[src/rtl/adlib_reg_ctrl.sv]
// ---------------------------------------------------------------------------
// adlib_reg_ctrl
//
// OPL2-compatible register front end for the AdLib synth.
//   - CPU writes land on the index port (bus_addr=0) or data port (bus_addr=1).
//   - A data-port write is decoded from the latched index and produces, one
//     clock later, a single-cycle write strobe for the operator/channel array
//     together with op_din / op_sel / ch_sel (these hold until the next
//     decoded operator/channel write).
//   - Holds the per-channel key-on bits (ch_play), the waveform-select
//     enable, and the two OPL2 timers (80 us and 320 us resolution) with the
//     sticky status flags, the registered status byte and the IRQ.
//
// Build option:
//   ADLIB_RHYTHM_EN  when defined, register 0xBD is decoded and the rhythm
//                    instrument bits are OR-ed into the key-on of channels
//                    6..8 while rhythm mode (bit 5) is set. When undefined,
//                    index 0xBD is unmapped and no rhythm state exists.
// ---------------------------------------------------------------------------
module adlib_reg_ctrl #(
  parameter int TICK_DIV = 4000  // clocks per 80 us timer tick, minimum 2
) (
  input  logic       clk,
  input  logic       rst_n,
  input  logic       bus_wr,
  input  logic       bus_addr,
  input  logic [7:0] bus_din,
  output logic [7:0] bus_dout,
  output logic       irq,
  output logic [7:0] op_din,
  output logic [4:0] op_sel,
  output logic [3:0] ch_sel,
  output logic       wr_2n,
  output logic       wr_4n,
  output logic       wr_6n,
  output logic       wr_8n,
  output logic       wr_En,
  output logic       wr_An,
  output logic       wr_Bn,
  output logic       wr_Cn,
  output logic [8:0] ch_play
);

  // -------------------------------------------------------------------------
  // Local types and constants
  // -------------------------------------------------------------------------
  localparam int              PW        = $clog2(TICK_DIV);
  localparam logic [PW-1:0]   PRESC_MAX = PW'(TICK_DIV - 1);

  // What the currently latched index addresses.
  typedef enum logic [3:0] {
    K_NONE,   // unmapped index
    K_OP20,   // operator AM/VIB/EG/KSR/MULT
    K_OP40,   // operator KSL/TL
    K_OP60,   // operator AR/DR
    K_OP80,   // operator SL/RR
    K_OPE0,   // operator waveform select
    K_CHA,    // channel F-number low
    K_CHB,    // channel key-on/block/F-number high
    K_CHC,    // channel feedback/connection
    K_WSE,    // reg 0x01, waveform-select enable
    K_T1P,    // reg 0x02, timer 1 preset
    K_T2P,    // reg 0x03, timer 2 preset
    K_TCTL,   // reg 0x04, timer control / flag reset
    K_RHY     // reg 0xBD, rhythm control (optional)
  } reg_kind_e;

  // -------------------------------------------------------------------------
  // Bus qualification and decode
  // -------------------------------------------------------------------------
  logic       idx_wr;
  logic       data_wr;
  logic [7:0] index_q;
  reg_kind_e  kind;

  logic [4:0] op_off;
  logic       op_ok;
  logic       ch_ok;
  logic [4:0] op_slot;
  logic       is_op;
  logic       is_ch;

  assign idx_wr  = bus_wr & ~bus_addr;
  assign data_wr = bus_wr &  bus_addr;

  // Classify the latched index and compute the operator slot it addresses.
  always_comb begin
    // NOTE: every signal written here gets a default first, so no branch can
    // leave it unassigned and turn it into a latch.
    kind    = K_NONE;
    op_off  = index_q[4:0];
    // Offsets are laid out as three rows of eight with six live operators per
    // row; the last two of each row and everything from 0x16 up are holes.
    op_ok   = (op_off < 5'h16) && (op_off[2:0] < 3'd6);
    ch_ok   = (index_q[3:0] <= 4'd8);
    op_slot = (5'(op_off[4:3]) * 5'd6) + 5'(op_off[2:0]);

    case (index_q[7:4])
      4'h0: begin
        case (index_q[3:0])
          4'h1:    kind = K_WSE;
          4'h2:    kind = K_T1P;
          4'h3:    kind = K_T2P;
          4'h4:    kind = K_TCTL;
          default: kind = K_NONE;
        endcase
      end
      4'h2, 4'h3: if (op_ok) kind = K_OP20;
      4'h4, 4'h5: if (op_ok) kind = K_OP40;
      4'h6, 4'h7: if (op_ok) kind = K_OP60;
      4'h8, 4'h9: if (op_ok) kind = K_OP80;
      4'hE, 4'hF: if (op_ok) kind = K_OPE0;
      4'hA:       if (ch_ok) kind = K_CHA;
      4'hB: begin
        if (ch_ok) kind = K_CHB;
`ifdef ADLIB_RHYTHM_EN
        if (index_q[3:0] == 4'hD) kind = K_RHY;
`endif
      end
      4'hC:       if (ch_ok) kind = K_CHC;
      default:    kind = K_NONE;
    endcase
  end

  assign is_op = (kind == K_OP20) || (kind == K_OP40) || (kind == K_OP60) ||
                 (kind == K_OP80) || (kind == K_OPE0);
  assign is_ch = (kind == K_CHA)  || (kind == K_CHB)  || (kind == K_CHC);

  // -------------------------------------------------------------------------
  // Index latch and global configuration registers
  // -------------------------------------------------------------------------
  logic       wse_q;
  logic [7:0] t1_preset;
  logic [7:0] t2_preset;

  // Latch the index on index-port writes; capture 0x01..0x03 on data writes.
  always_ff @(posedge clk or negedge rst_n) begin
    // NOTE: all state uses non-blocking assignments so every flop samples
    // pre-edge values no matter how the blocks are ordered.
    if (!rst_n) begin
      index_q   <= 8'h00;
      wse_q     <= 1'b0;
      t1_preset <= 8'h00;
      t2_preset <= 8'h00;
    end else begin
      if (idx_wr) index_q <= bus_din;
      if (data_wr) begin
        case (kind)
          K_WSE:   wse_q     <= bus_din[5];
          K_T1P:   t1_preset <= bus_din;
          K_T2P:   t2_preset <= bus_din;
          default: ;
        endcase
      end
    end
  end

  // -------------------------------------------------------------------------
  // Operator/channel write strobes, datapath outputs and key-on bits
  // -------------------------------------------------------------------------
  logic [7:0] e0_data;
  logic [8:0] key_q;

  // Waveform select only passes the two low bits, and only once enabled.
  assign e0_data = wse_q ? {6'b000000, bus_din[1:0]} : 8'h00;

  // Registered decode: strobes are high for exactly the cycle after the write.
  always_ff @(posedge clk or negedge rst_n) begin
    if (!rst_n) begin
      wr_2n  <= 1'b0;
      wr_4n  <= 1'b0;
      wr_6n  <= 1'b0;
      wr_8n  <= 1'b0;
      wr_En  <= 1'b0;
      wr_An  <= 1'b0;
      wr_Bn  <= 1'b0;
      wr_Cn  <= 1'b0;
      op_din <= 8'h00;
      op_sel <= 5'd0;
      ch_sel <= 4'd0;
      key_q  <= 9'h000;
    end else begin
      wr_2n <= data_wr && (kind == K_OP20);
      wr_4n <= data_wr && (kind == K_OP40);
      wr_6n <= data_wr && (kind == K_OP60);
      wr_8n <= data_wr && (kind == K_OP80);
      wr_En <= data_wr && (kind == K_OPE0);
      wr_An <= data_wr && (kind == K_CHA);
      wr_Bn <= data_wr && (kind == K_CHB);
      wr_Cn <= data_wr && (kind == K_CHC);

      if (data_wr && is_op) begin
        op_sel <= op_slot;
        op_din <= (kind == K_OPE0) ? e0_data : bus_din;
      end

      if (data_wr && is_ch) begin
        ch_sel <= index_q[3:0];
        op_din <= bus_din;
      end

      // Key-on changes on the same edge that raises wr_Bn.
      if (data_wr && (kind == K_CHB)) key_q[index_q[3:0]] <= bus_din[5];
    end
  end

  // -------------------------------------------------------------------------
  // Timer prescaler: free-running, untouched by register writes
  // -------------------------------------------------------------------------
  logic [PW-1:0] presc_q;
  logic [1:0]    div4_q;
  logic          tick80;
  logic          tick320;

  assign tick80  = (presc_q == PRESC_MAX);
  assign tick320 = tick80 && (div4_q == 2'd3);

  // 80 us prescaler plus a divide-by-four for the 320 us timer.
  always_ff @(posedge clk or negedge rst_n) begin
    if (!rst_n) begin
      presc_q <= '0;
      div4_q  <= 2'd0;
    end else if (tick80) begin
      presc_q <= '0;
      div4_q  <= div4_q + 2'd1;
    end else begin
      presc_q <= presc_q + PW'(1);
    end
  end

  // -------------------------------------------------------------------------
  // Timers 1 and 2
  // -------------------------------------------------------------------------
  logic       ctl_wr;
  logic       flag_clr;
  logic       ctl_set;
  logic       start1, start2;
  logic       mask1, mask2;
  logic [7:0] cnt1, cnt2;
  logic       ovf1, ovf2;
  logic       t1_flag, t2_flag;

  // Bit 7 of reg 0x04 turns the whole write into a pure flag reset.
  assign ctl_wr   = data_wr && (kind == K_TCTL);
  assign flag_clr = ctl_wr &&  bus_din[7];
  assign ctl_set  = ctl_wr && ~bus_din[7];

  // Overflow only counts while running; a masked timer keeps counting silently.
  assign ovf1 = start1 && tick80  && (cnt1 == 8'hFF) && !mask1;
  assign ovf2 = start2 && tick320 && (cnt2 == 8'hFF) && !mask2;

  // Timer 1: 80 us ticks, reload from preset on start and on overflow.
  always_ff @(posedge clk or negedge rst_n) begin
    if (!rst_n) begin
      start1 <= 1'b0;
      mask1  <= 1'b0;
      cnt1   <= 8'h00;
    end else begin
      if (ctl_set) begin
        mask1  <= bus_din[6];
        start1 <= bus_din[0];
      end
      if (ctl_set && bus_din[0] && !start1)
        cnt1 <= t1_preset;
      else if (start1 && tick80)
        cnt1 <= (cnt1 == 8'hFF) ? t1_preset : cnt1 + 8'd1;
    end
  end

  // Timer 2: 320 us ticks, same reload rules as timer 1.
  always_ff @(posedge clk or negedge rst_n) begin
    if (!rst_n) begin
      start2 <= 1'b0;
      mask2  <= 1'b0;
      cnt2   <= 8'h00;
    end else begin
      if (ctl_set) begin
        mask2  <= bus_din[5];
        start2 <= bus_din[1];
      end
      if (ctl_set && bus_din[1] && !start2)
        cnt2 <= t2_preset;
      else if (start2 && tick320)
        cnt2 <= (cnt2 == 8'hFF) ? t2_preset : cnt2 + 8'd1;
    end
  end

  // Sticky overflow flags; a reset write beats a same-cycle overflow.
  always_ff @(posedge clk or negedge rst_n) begin
    if (!rst_n) begin
      t1_flag <= 1'b0;
      t2_flag <= 1'b0;
    end else if (flag_clr) begin
      t1_flag <= 1'b0;
      t2_flag <= 1'b0;
    end else begin
      if (ovf1) t1_flag <= 1'b1;
      if (ovf2) t2_flag <= 1'b1;
    end
  end

  // Status byte, registered one cycle behind the flags; IRQ is its top bit.
  always_ff @(posedge clk or negedge rst_n) begin
    if (!rst_n) bus_dout <= 8'h00;
    else        bus_dout <= {t1_flag | t2_flag, t1_flag, t2_flag, 5'b00000};
  end

  assign irq = bus_dout[7];

  // -------------------------------------------------------------------------
  // Effective key-on, optionally merged with the rhythm instruments
  // -------------------------------------------------------------------------
`ifdef ADLIB_RHYTHM_EN
  logic [5:0] rhy_q;  // [5] rhythm mode, [4] BD, [3] SD, [2] TT, [1] CY, [0] HH
  logic [8:0] rhy_play;

  // Capture rhythm mode and instrument bits from reg 0xBD.
  always_ff @(posedge clk or negedge rst_n) begin
    if (!rst_n)                        rhy_q <= 6'b000000;
    else if (data_wr && kind == K_RHY) rhy_q <= bus_din[5:0];
  end

  // BD drives channel 6, SD/HH channel 7, TT/CY channel 8.
  assign rhy_play = rhy_q[5] ? {rhy_q[2] | rhy_q[1], rhy_q[3] | rhy_q[0], rhy_q[4], 6'b000000}
                             : 9'h000;
  assign ch_play  = key_q | rhy_play;
`else
  assign ch_play  = key_q;
`endif

endmodule

[config.mk]
export PLATFORM = asap7
export DESIGN_NAME = adlib_reg_ctrl
export DESIGN_NICKNAME = d
export VERILOG_FILES = /design/src/rtl/adlib_reg_ctrl.sv
export SDC_FILE = /design/constraint.sdc
export NUM_CORES = 1
export LEC_CHECK = 0
export BUFFER_PORTS_ARGS = -buffer_cell BUFx2_ASAP7_75t_R
export CAP_MARGIN = 40
export CORE_MARGIN = 1
export CORE_UTILIZATION = 40
export CORNER = TC
export CTS_CLUSTER_SIZE = 24
export DETAILED_ROUTE_END_ITERATION = 12
export GPL_TIMING_DRIVEN = 0
export HOLD_SLACK_MARGIN = 6.0
export MAX_ROUTING_LAYER = M5
export PLACE_DENSITY = 0.61
export SLEW_MARGIN = 20
export SYNTH_ARGS = -nofsm -noshare
export SYNTH_HDL_FRONTEND = slang
export SYNTH_SLANG_ARGS = --single-unit
export TNS_END_PERCENT = 100
[constraint.sdc]
# times in ps, capacitances in fF
create_clock -name clk -period 460 [get_ports clk]
set_clock_uncertainty 20 [all_clocks]
set_input_delay 69 -clock clk [delete_from_list [all_inputs] [get_ports clk]]
set_output_delay 69 -clock clk [all_outputs]
set_load 0.5 [all_outputs]
==> tab_implementation.tex, run 1 <==
\begin{tabular}{lr}
\hline
Metric & Value \\
\hline
\multicolumn{2}{l}{\textbf{Critical path}} \\
\quad Type of the worst setup path & register to register \\
\quad Crit-path slowest cell & DFFASRHQNx1 \\
\quad Setup crit end kind & register \\
\quad CP Launch Point & presc\_q[0] \\
\quad Worst reg2reg setup slack & 74 ps \\
\quad Required @ worst endpoint & 491 ps \\
\quad Worst flop-to-flop path startpoint & presc\_q[0] \\
\quad Path depth of the worst reg2reg path & 7 \\
\quad Worst-path maximum fanout & 10 \\
\quad Delay of the slowest cell on the worst path & 80 ps \\
\quad Type of element launching the critical path & register \\
\quad Crit path arrival time & 416 ps \\
\quad Endpoint of the most critical register-to-register path & cnt2[2] \\
\quad Cell-by-cell trace of the critical path & OR5x1, BUFx3, OR5x1, BUFx3, OR4x1, XOR2x2, AO22x2 \\
\multicolumn{2}{l}{\textbf{Timing}} \\
\quad Final number of setup-violating endpoints & 0 \\
\quad Total negative slack & 0 ps \\
\quad Number of hold violations in the final report & 0 \\
\quad Remaining max-slew budget at the tightest pin & 0.669 \\
\quad Setup WS post-layout & 74.5 ps \\
\quad Max Slew Vio Count & 0 \\
\quad Post-layout minimum cycle time & 386 ps \\
\quad Maximum operating frequency & 2590 MHz \\
\quad RSZ-0062 raised after global routing & false \\
\quad Final period utilization & 0.838 \\
\quad Pin slew with the least headroom to its limit & 106 ps \\
\multicolumn{2}{l}{\textbf{Clocking}} \\
\quad Maximum number of buffers from clock root to sink & 2 \\
\quad Source-to-sink clock delay at the later pin of the worst-skew pair & 67 ps \\
\quad Clk pin slew, worst setup/hold paths & 27 ps \\
\quad Deepest level of the CTS H-tree & 3 \\
\quad Clk Tree Root Cell & BUFx4 \\
\quad Clock tree from TritonCTS & built \\
\quad CTS sink cnt & 98 \\
\quad Total CTS buffers & 9 \\
\multicolumn{2}{l}{\textbf{Die}} \\
\quad Top-Level Pins & 55 \\
\quad Placeable core region & 179 µm² \\
\quad Effective utilization at floorplan & 0.412 \\
\quad FP Rows & 49 \\
\quad Floorplan die height & 15.6 µm \\
\quad Die Area & 242 µm² \\
\quad Chip width & 15.6 µm \\
\multicolumn{2}{l}{\textbf{Logic synthesis}} \\
\quad Dominant combinational cell family by area after synthesis & simple AND/OR/NAND/NOR gates \\
\quad Post-synthesis share of cell area spent on full adders, half adders and majority gates & 0.00277 \\
\quad Post-Synthesis Cell Area & 73.6 µm² \\
\quad Yosys warning total & 1 \\
\quad Number of unique standard cell types used by synthesis & 36 \\
\quad Share of the synthesized netlist area taken by xor and xnor gates & 0.0327 \\
\quad Synthesized-area fraction occupied by and/or/nand/nor cells & 0.231 \\
\quad Compound-Gate Fraction of Synth Area & 0.154 \\
\quad Flops \& latches, synth & 98 \\
\quad Sequential element share of the synthesized area & 0.505 \\
\quad Average instance area after synthesis & 0.145 µm² \\
\quad Gate Count Post-Synth & 506 \\
\multicolumn{2}{l}{\textbf{Detailed routing}} \\
\quad Detailed Route WL & 1.47 mm \\
\quad DR vias & 5135 \\
\quad Residual antenna-violating net count after detailed routing & 0 \\
\quad Number of violations reported at the end of detailed-routing iteration 0 & 140 \\
\quad DRC viols & 0 \\
\quad Average vias per placed instance & 6.65 \\
\quad Count of TritonRoute iterations in the first routing pass & 3 \\
\quad Routed length per placed instance & 1.90 µm \\
\multicolumn{2}{l}{\textbf{Pwr}} \\
\quad Ratio of total power to cell area & 6510 mW/mm² \\
\quad Largest vdd supply drop & 1.85 mV \\
\quad Leakage power figure & 60.9 nW \\
\multicolumn{2}{l}{\textbf{Cells and area}} \\
\quad Fraction of final layout cells with drive strength greater than 1 & 0.276 \\
\quad Post-route cell area & 86.7 µm² \\
\quad Antenna cell count & 0 \\
\quad Filler Cell Count & 909 \\
\quad Top library cells by usage in the layout, fill and taps aside & DFFASRHQNx1 (98), TIEHIx1 (98), BUFx2 (78) \\
\quad Area growth from synthesis to final layout & 17.8\% \\
\quad Layout Nets & 683 \\
\quad Fin util & 0.485 \\
\quad Final standard cell count with taps included and fillers excluded & 772 \\
\multicolumn{2}{l}{\textbf{Global routing}} \\
\quad Remaining global-route overflow & 0 \\
\quad Global-route total usage across every layer & 0.0976 \\
\quad Pin count of the biggest net entering global routing & 35 \\
\quad Global-route wire length before repair & 2.36 mm \\
\quad Vias in the first global route & 4747 \\
\multicolumn{2}{l}{\textbf{Placement}} \\
\quad Setup slack at placement & 79.5 ps \\
\quad DP Cell Count & 756 \\
\quad Instance area after placement & 85.1 µm² \\
\quad Port bufs & 49 \\
\quad Post-detail-place hpwl & 1.10 mm \\
\quad Routability-driven placement congestion ratio & 0.605 \\
\multicolumn{2}{l}{\textbf{Outcome}} \\
\quad Result of the run & complete, no violations \\
\multicolumn{2}{l}{\textbf{Run}} \\
\quad Maxcap violations & 0 \\
\multicolumn{2}{l}{\textbf{Hold path}} \\
\quad Path class of the lowest-slack min-delay path & primary input to asynchronous set/reset pin \\
\hline
\end{tabular}
==> layer usage <==
metal | vias to the layer above | track usage | share of wire | routed length [µm]
M7 | - | - | 0 | 0
M6 | 0 | - | 0 | 0
M5 | 0 | 0.0265 | 0.030 | 44
M4 | 40 | 0.0186 | 0.076 | 112
M3 | 271 | 0.143 | 0.48 | 709
M2 | 2896 | 0.181 | 0.41 | 599
M1 | 1928 | - | - | -
==> cell usage after synthesis <==
cell type     n  area share
DFFASRHQNx1  98        0.50
INVx1        73       0.043
NAND2x1      35       0.042
AO21x1       34       0.040
AND3x1       30       0.036
OR3x1        29       0.034
BUFx2        28       0.028
OA21x2       26       0.036
AND2x2       21       0.025
AND4x1       18       0.025
NOR2x1       13       0.015
OR4x1        13       0.018
XOR2x2       12       0.026
OR2x2        11       0.013
OAI21x1      10       0.016
AOI21x1       8       0.013
OA211x2       7       0.011
OR5x1         7       0.011
AO22x2        5      0.0099
AO32x1        4      0.0063
NAND3x1       3      0.0065
XNOR2x2       3      0.0065
AND5x1        2      0.0032
AO22x1        2      0.0036
BUFx3         2      0.0024
OA22x2        2      0.0040
AO221x1       1      0.0020
AO31x2        1      0.0032
AO33x2        1      0.0020
AOI221x1      1      0.0028
AOI22x1       1      0.0020
FAx1          1      0.0028
NOR3x1        1      0.0022
OAI22x1       1      0.0020
TIEHIx1       1     0.00059
TIELOx1       1     0.00059
==> logic make-up after synthesis <==
| group | Yosys count |
|---|---|
| xor+xnor | 15 |
| buf+inv | 103 |
| other cells | 2 |
| flops | 98 |
| simple gates | 183 |
| compound gates | 104 |
| fa+ha+maj | 1 |
==> state kept, by name, indices dropped and copies added, names as in the netlist, 2 cells and up <==
| register | count |
|---|---|
| div4_q | 2 |
| op_sel | 5 |
| presc_q | 12 |
| cnt2 | 8 |
| bus_dout | 3 |
| t2_preset | 8 |
| cnt1 | 8 |
| ch_play | 9 |
| op_din | 8 |
| ch_sel | 4 |
| index_q | 8 |
| t1_preset | 8 |
==> layout make-up <==
class                           instances  area (µm²)  share of cell area
Timing Repair Buffer                   52        4.32              0.0498
Buffer                                 30        2.22              0.0256
Multi-Input combinational cell        303        30.9               0.357
Inverter                               73        3.19              0.0368
Clock inverter                          4       0.321             0.00370
Sequential cell                        98        37.1               0.429
Tie cell                              103        4.51              0.0520
Tap cell                               98        2.86              0.0330
Clock buffer                           11        1.20              0.0138
==> per-stage QoR <==
| stage | hold slack, ps | power [mW] |
|---|---|---|
| finish | 8.75 | 0.564 |
| global route | 6.24 | 0.586 |
| CTS | 7.85 | 0.567 |
| detailed placement | 36.2 | 0.436 |
| global placement | 36.6 | 0.433 |
| floorplan | 27.8 | 0.386 |
==> critical path, delay by kind of cell (launching register included) <==
kind / cells / cell delay (ps)
AND/OR/NAND/NOR: 3 / 151
buffers and inverters: 2 / 60
flip-flops: 1 / 80
XOR/XNOR: 1 / 34
AO/OA/AOI/OAI: 1 / 21
==> worst max-delay path by stage <==
stage              end  slack [ps]  depth (start not counted)
2_1_floorplan  cnt2[2]         102                          7
3_3_place_gp   cnt2[2]          80                          7
3_5_place_dp   cnt2[2]          80                          7
4_1_cts        cnt2[2]          75                          7
5_1_grt        cnt2[2]          66                          7
6_report       cnt2[2]          74                          7
==> power breakdown <==
| group | internal, mW | total [mW] | switching (mW) |
|---|---|---|---|
| Sequential | 0.244 | 0.265 | 0.0209 |
| Clock | 0.0505 | 0.135 | 0.0842 |
| Combinational | 0.0809 | 0.165 | 0.0838 |
==> timing repair <==
action                     CTS  global route
setup endpoints to repair    0             0
gates resized for setup      0             0
hold endpoints to repair    32             0
setup buffers                0             0
hold buffers                 1             0
Note: power is estimated with default switching activity, not from simulation.
==> run 2, diff against run 1 <==
clock period = 380 ps   (was 460 ps; I/O delays follow)
==> tab_implementation.tex, run 2 (synthesis gave the netlist of run 1 again) <==
\begin{tabular}{lr}
\hline
Metric & Value \\
\hline
\multicolumn{2}{l}{\textbf{Outcome}} \\
\quad Result of the run & complete, no violations \\
\multicolumn{2}{l}{\textbf{Critical path}} \\
\quad Setup crit end kind & register \\
\quad Type of element launching the critical path & register \\
\quad Required @ worst endpoint & 410 ps (-81 ps) \\
\quad Path depth of the worst reg2reg path & 7 (unchanged) \\
\quad Type of the worst setup path & register to register \\
\quad Endpoint of the most critical register-to-register path & cnt2[5] \\
\quad Crit path arrival time & 402 ps (-14 ps) \\
\quad Worst flop-to-flop path startpoint & presc\_q[3] \\
\quad Worst reg2reg setup slack & 8 ps (-67 ps) \\
\quad Worst-path maximum fanout & 8 (-2) \\
\multicolumn{2}{l}{\textbf{Placement}} \\
\quad Post-detail-place hpwl & 1.10 mm (unchanged) \\
\quad Routability-driven placement congestion ratio & 0.605 (unchanged) \\
\quad Port bufs & 49 (unchanged) \\
\multicolumn{2}{l}{\textbf{Detailed routing}} \\
\quad WL M2 & 595 µm (-0.67\%) \\
\quad Residual antenna-violating net count after detailed routing & 0 (unchanged) \\
\quad DRC viols & 0 (unchanged) \\
\quad DR vias & 5178 (+0.84\%) \\
\quad Routed length per placed instance & 1.88 µm (-0.92\%) \\
\quad Count of TritonRoute iterations in the first routing pass & 3 (unchanged) \\
\quad Average vias per placed instance & 6.60 (-0.83\%) \\
\quad Routed wire length on M4 & 119 µm (+6.3\%) \\
\quad Number of violations reported at the end of detailed-routing iteration 0 & 155 (+11\%) \\
\quad M3 WL & 718 µm (+1.3\%) \\
\quad Detailed Route WL & 1.48 mm (+0.75\%) \\
\multicolumn{2}{l}{\textbf{Timing}} \\
\quad Final number of setup-violating endpoints & 0 (unchanged) \\
\quad Maximum operating frequency & 2690 MHz (+3.6\%) \\
\quad Number of hold violations in the final report & 0 (unchanged) \\
\quad Post-layout minimum cycle time & 372 ps (-13.4 ps) \\
\quad Remaining max-slew budget at the tightest pin & 0.518 (-0.151) \\
\quad Max Slew Vio Count & 0 (unchanged) \\
\quad Final period utilization & 0.979 (+0.141) \\
\quad Pin slew with the least headroom to its limit & 154 ps (+48.3 ps) \\
\multicolumn{2}{l}{\textbf{Cells and area}} \\
\quad Fin util & 0.492 (+0.00637) \\
\quad Top library cells by usage in the layout, fill and taps aside & DFFASRHQNx1 (98), TIEHIx1 (98), BUFx2 (86) \\
\quad Largest register FFs & 12 (unchanged) \\
\quad Fraction of final layout cells with drive strength greater than 1 & 0.290 (+0.0137) \\
\quad Antenna cell count & 0 (unchanged) \\
\quad Area growth from synthesis to final layout & 19.4\% \\
\quad Filler Cell Count & 920 (+1.2\%) \\
\quad Layout Nets & 696 (+1.9\%) \\
\quad Largest reg by FF count & presc\_q \\
\multicolumn{2}{l}{\textbf{Hold path}} \\
\quad Hold path endpoint & index\_q[7] \\
\quad Path class of the lowest-slack min-delay path & primary input to register \\
\quad Hold Path Depth & 3 \\
\quad Hold Startpoint & bus\_din[7] \\
\multicolumn{2}{l}{\textbf{Clocking}} \\
\quad Source-to-sink clock delay at the later pin of the worst-skew pair & 67 ps (about the same) \\
\quad Deepest level of the CTS H-tree & 3 (unchanged) \\
\quad Clock tree from TritonCTS & built \\
\quad Clk Tree Root Cell & BUFx4 \\
\quad Maximum number of buffers from clock root to sink & 2 (unchanged) \\
\quad Total CTS buffers & 9 (unchanged) \\
\quad CTS sink cnt & 98 (unchanged) \\
\quad Clk pin slew, worst setup/hold paths & 29 ps (+3 ps) \\
\multicolumn{2}{l}{\textbf{Pwr}} \\
\quad Ratio of total power to cell area & 7790 mW/mm² (+20\%) \\
\quad Largest vdd supply drop & 2.25 mV (+22\%) \\
\quad Total power draw & 0.684 mW (+21\%) \\
\quad Leakage power figure & 62.9 nW (+3.3\%) \\
\multicolumn{2}{l}{\textbf{Die}} \\
\quad Effective utilization at floorplan & 0.412 (unchanged) \\
\quad FP Rows & 49 (unchanged) \\
\quad Top-Level Pins & 55 (unchanged) \\
\quad Chip width & 15.6 µm (unchanged) \\
\quad Die Area & 242 µm² (unchanged) \\
\quad Placeable core region & 179 µm² (unchanged) \\
\quad Floorplan die height & 15.6 µm (unchanged) \\
\multicolumn{2}{l}{\textbf{Global routing}} \\
\quad Vias in the first global route & 4785 (+0.80\%) \\
\quad Global-route wire length before repair & 2.37 mm (+0.68\%) \\
\quad Remaining global-route overflow & 0 (unchanged) \\
\quad Global-route total usage across every layer & 0.0980 (+0.000485) \\
\quad Pin count of the biggest net entering global routing & 35 (unchanged) \\
\multicolumn{2}{l}{\textbf{Run}} \\
\quad Maxcap violations & 0 (unchanged) \\
\hline
\end{tabular}
run 2: final cells by class:
class	instances	area (µm²)	share of cell area
clock buffers	11	1.20	0.0136
inverters	73	3.19	0.0364
repair buffers	65	5.34	0.0608
plain buffers	30	2.33	0.0266
multi-input cells	303	30.9	0.352
tie cells	103	4.51	0.0513
flip-flops and latches	98	37.1	0.423
well taps	98	2.86	0.0325
clock inverters	4	0.321	0.00365
run 2: worst max-delay path by stage:
stage | start | to | slack, ps | cells after the start
2_1_floorplan | presc_q[0] | cnt2[2] | 22 | 7
3_3_place_gp | presc_q[0] | cnt2[2] | 0.01 | 7
3_5_place_dp | presc_q[0] | cnt2[2] | -0.5 | 7
4_1_cts | presc_q[2] | cnt2[2] | 4 | 7
5_1_grt | presc_q[3] | cnt2[5] | -0.4 | 7
6_report | presc_q[3] | cnt2[5] | 8 | 7
run 2: power by group:
group	switching [mW]	total [mW]	internal, mW
clock	0.101	0.163	0.0611
combinational	0.102	0.201	0.0990
sequential	0.0253	0.321	0.296
run 2: critical path: stages, from the launching register on:
cell         delay (ps)
DFFASRHQNx1          73
OR5x1                50
BUFx6f               24
OR5x1                59
BUFx3                26
OR5x1                45
XOR2x2               35
AO22x2               21
run 2: layer usage:
| metal | vias up | global-route usage | part of all wire |
|---|---|---|---|
| M1 | 1954 | - | - |
| M5 | 0 | 0.0265 | 0.029 |
| M3 | 284 | 0.144 | 0.49 |
| M6 | 0 | - | 0 |
| M7 | - | - | 0 |
| M2 | 2896 | 0.181 | 0.40 |
| M4 | 44 | 0.0186 | 0.081 |
run 2: stage by stage:
step	std cells	instance area, µm²	setup TNS [ps]	hold WS (ps)	setup slack, ps
floorplan	607	78.0	0	15.8	21.6
global placement	754	84.4	0	36.6	0.0129
detailed placement	756	85.1	-0.482	36.2	-0.482
CTS	780	87.3	0	7.15	4.30
global route	785	87.8	-0.430	9.38	-0.430
finish	785	87.8	0	11.4	7.86
run 2: repair_timing:
item | in CTS | in global routing
setup endpoints to repair | 5 | 5
setup buffers | 2 | 3
endpoints found under the hold margin | 36 | 2
gates resized for setup | 0 | 2
pin swaps | 0 | 2
hold buffers | 7 | 2
==> run 3, diff against run 2 <==
SETUP_SLACK_MARGIN = 50.0   (was not set)
==> tab_implementation.tex, run 3 (synthesis gave the netlist of run 1 again) <==
\begin{tabular}{lr}
\hline
Metric & Value \\
\hline
\multicolumn{2}{l}{\textbf{Outcome}} \\
\quad Result of the run & complete, no violations \\
\multicolumn{2}{l}{\textbf{Pwr}} \\
\quad Leakage power figure & 66.9 nW (+6.4\%) \\
\quad Fraction of power consumed by sequential logic & 0.453 (-0.016) \\
\quad Proportion of power drawn by the clock network & 0.250 (+0.012) \\
\quad Switching power as a share of total power & 0.335 (+0.000801) \\
\quad Total power draw & 0.707 mW (+3.3\%) \\
\quad Internal power & 0.470 mW (+3.2\%) \\
\quad Largest vdd supply drop & 2.08 mV (-7.7\%) \\
\quad Fraction of power consumed by combinational cells & 0.298 (+0.005) \\
\quad Switching power & 0.236 mW (+3.5\%) \\
\quad Ratio of total power to cell area & 7850 mW/mm² (+0.72\%) \\
\multicolumn{2}{l}{\textbf{Timing}} \\
\quad Maximum operating frequency & 2870 MHz (+6.7\%) \\
\quad Setup WS post-layout & 31.3 ps (+23.4 ps) \\
\quad Post-layout minimum cycle time & 349 ps (-23.4 ps) \\
\quad Final period utilization & 0.918 (-0.0616) \\
\quad Final number of setup-violating endpoints & 0 (unchanged) \\
\quad Remaining max-slew budget at the tightest pin & 0.705 (+0.187) \\
\quad Worst slack on hold paths & 12.3 ps (+0.963 ps) \\
\quad Number of hold violations in the final report & 0 (unchanged) \\
\quad Max Slew Vio Count & 0 (unchanged) \\
\quad RSZ-0062 raised after global routing & true \\
\quad Pin slew with the least headroom to its limit & 94.3 ps (-59.9 ps) \\
\quad Total negative slack & 0 ps (unchanged) \\
\multicolumn{2}{l}{\textbf{Critical path}} \\
\quad Critical Path Most Common Cell & OR5x1 \\
\quad Crit path arrival time & 380 ps (-23 ps) \\
\quad Required @ worst endpoint & 411 ps (about the same) \\
\quad Cell family with most CP delay & simple AND/OR/NAND/NOR gates \\
\quad Type of the worst setup path & register to register \\
\quad Delay of the slowest cell on the worst path & 65 ps (-8 ps) \\
\quad Setup crit end kind & register \\
\quad Worst flop-to-flop path startpoint & presc\_q[4] \\
\quad Worst reg2reg setup slack & 31 ps (+23 ps) \\
\quad Worst-path maximum fanout & 7 (-1) \\
\quad Endpoint of the most critical register-to-register path & cnt2[4] \\
\quad Cell-by-cell trace of the critical path & OR5x1, BUFx3, OR5x1, BUFx6f, OR4x1, XOR2x2, AO22x2 \\
\quad Path depth of the worst reg2reg path & 7 (unchanged) \\
\quad Crit path buffers/inverters & 2 (unchanged) \\
\quad Crit-path slowest cell & DFFASRHQNx1 \\
\quad Type of element launching the critical path & register \\
\multicolumn{2}{l}{\textbf{Global routing}} \\
\quad Global-route total usage across every layer & 0.0999 (+0.00185) \\
\quad Remaining global-route overflow & 0 (unchanged) \\
\quad Global-route wire length before repair & 2.44 mm (+3.0\%) \\
\quad Pin count of the biggest net entering global routing & 45 (+29\%) \\
\quad Vias in the first global route & 4961 (+3.7\%) \\
\multicolumn{2}{l}{\textbf{Detailed routing}} \\
\quad Average vias per placed instance & 6.54 (-0.79\%) \\
\quad Count of TritonRoute iterations in the first routing pass & 3 (unchanged) \\
\quad Routed wire length on M4 & 101 µm (-15\%) \\
\quad Number of violations reported at the end of detailed-routing iteration 0 & 142 (-8.4\%) \\
\quad Residual antenna-violating net count after detailed routing & 0 (unchanged) \\
\quad Routed length per placed instance & 1.86 µm (-1.4\%) \\
\quad DRC viols & 0 (unchanged) \\
\quad M3 WL & 731 µm (+1.8\%) \\
\quad WL M2 & 614 µm (+3.2\%) \\
\quad DR vias & 5242 (+1.2\%) \\
\quad Detailed Route WL & 1.49 mm (+0.61\%) \\
\multicolumn{2}{l}{\textbf{Cells and area}} \\
\quad Largest reg by FF count & presc\_q \\
\quad Area growth from synthesis to final layout & 22.4\% \\
\quad Layout Nets & 711 (+2.2\%) \\
\quad Top library cells by usage in the layout, fill and taps aside & DFFASRHQNx1 (98), TIEHIx1 (98), BUFx2 (74) \\
\quad Post-route cell area & 90.1 µm² (+2.6\%) \\
\quad Fraction of final layout cells with drive strength greater than 1 & 0.317 (+0.0275) \\
\quad Fin util & 0.504 (+0.0126) \\
\quad Largest register FFs & 12 (unchanged) \\
\quad Final standard cell count with taps included and fillers excluded & 801 (+2.0\%) \\
\quad Antenna cell count & 0 (unchanged) \\
\multicolumn{2}{l}{\textbf{Clocking}} \\
\quad Source-to-sink clock delay at the later pin of the worst-skew pair & 67 ps (about the same) \\
\quad Clk Tree Root Cell & BUFx4 \\
\quad Clock tree from TritonCTS & built \\
\quad Total CTS buffers & 9 (unchanged) \\
\quad CTS sink cnt & 98 (unchanged) \\
\quad Deepest level of the CTS H-tree & 3 (unchanged) \\
\quad Maximum number of buffers from clock root to sink & 2 (unchanged) \\
\quad Clk pin slew, worst setup/hold paths & 29 ps (about the same) \\
\multicolumn{2}{l}{\textbf{Hold path}} \\
\quad Hold Path Depth & 3 (unchanged) \\
\quad Hold Startpoint & bus\_din[5] \\
\quad Hold path endpoint & t2\_preset[5] \\
\quad Path class of the lowest-slack min-delay path & primary input to register \\
\multicolumn{2}{l}{\textbf{Die}} \\
\quad Floorplan die height & 15.6 µm (unchanged) \\
\quad Top-Level Pins & 55 (unchanged) \\
\quad Effective utilization at floorplan & 0.412 (unchanged) \\
\quad Die Area & 242 µm² (unchanged) \\
\quad FP Rows & 49 (unchanged) \\
\quad Placeable core region & 179 µm² (unchanged) \\
\quad Chip width & 15.6 µm (unchanged) \\
\multicolumn{2}{l}{\textbf{Placement}} \\
\quad Port bufs & 49 (unchanged) \\
\quad Instance area after placement & 85.2 µm² (+0.14\%) \\
\quad Post-detail-place hpwl & 1.09 mm (-0.81\%) \\
\quad Routability-driven placement congestion ratio & 0.609 (+0.78\%) \\
\quad DP Cell Count & 756 (unchanged) \\
\quad Setup slack at placement & 3.11 ps (+3.59 ps) \\
\multicolumn{2}{l}{\textbf{Run}} \\
\quad Maxcap violations & 0 (unchanged) \\
\hline
\end{tabular}
run 3: power groups by stage:
stage | Combinational, mW | Sequential, mW | Clock, mW
6_report | 0.210 | 0.320 | 0.176
5_1_grt | 0.223 | 0.323 | 0.188
4_1_cts | 0.208 | 0.320 | 0.180
3_5_place_dp | 0.199 | 0.329 | 0
3_3_place_gp | 0.195 | 0.329 | 0
2_1_floorplan | 0.142 | 0.325 | 0
run 3: worst max path at each step:
stage | startpoint | to | slack (ps) | depth (start not counted)
after detailed placement | presc_q[1] | cnt2[2] | 3 | 7
final | presc_q[4] | cnt2[4] | 31 | 7
after global placement | presc_q[1] | cnt2[4] | 5 | 7
after global routing | presc_q[1] | cnt2[4] | 21 | 7
after CTS | presc_q[1] | cnt2[2] | 28 | 7
after floorplan | presc_q[1] | cnt2[4] | 24 | 7
run 3: repair_timing:
item                                    4_1_cts  5_1_grt
endpoints found under the setup margin       40       33
endpoints found under the hold margin        28        1
hold buffers                                  9        1
setup buffers                                15        4
cloned                                        0        0
pin swaps                                    13        7
gates resized for setup                      15       10
run 3: layout make-up:
cell class	count	area, µm²
Buffer	30	2.57
Clock buffer	11	1.30
Clock inverter	5	0.437
Fill cell	974	88.5
Inverter	73	3.22
Multi-Input combinational cell	303	31.2
Sequential cell	98	37.1
Tap cell	98	2.86
Tie cell	103	4.51
Timing Repair Buffer	80	6.81
run 3: per-layer routing:
layer | global-route usage | share of wire | vias to the layer above
M6 | - | 0 | 0
M1 | - | - | 1984
M3 | 0.151 | 0.49 | 242
M5 | 0.0218 | 0.026 | 0
M7 | - | 0 | -
M4 | 0.0155 | 0.068 | 38
M2 | 0.188 | 0.41 | 2978
run 3: worst min-delay path, delay by kind of cell:
family / cells / cell delay (ps)
buffers and inverters: 1 / 22
AND/OR/NAND/NOR: 1 / 19
AO/OA/AOI/OAI: 1 / 18
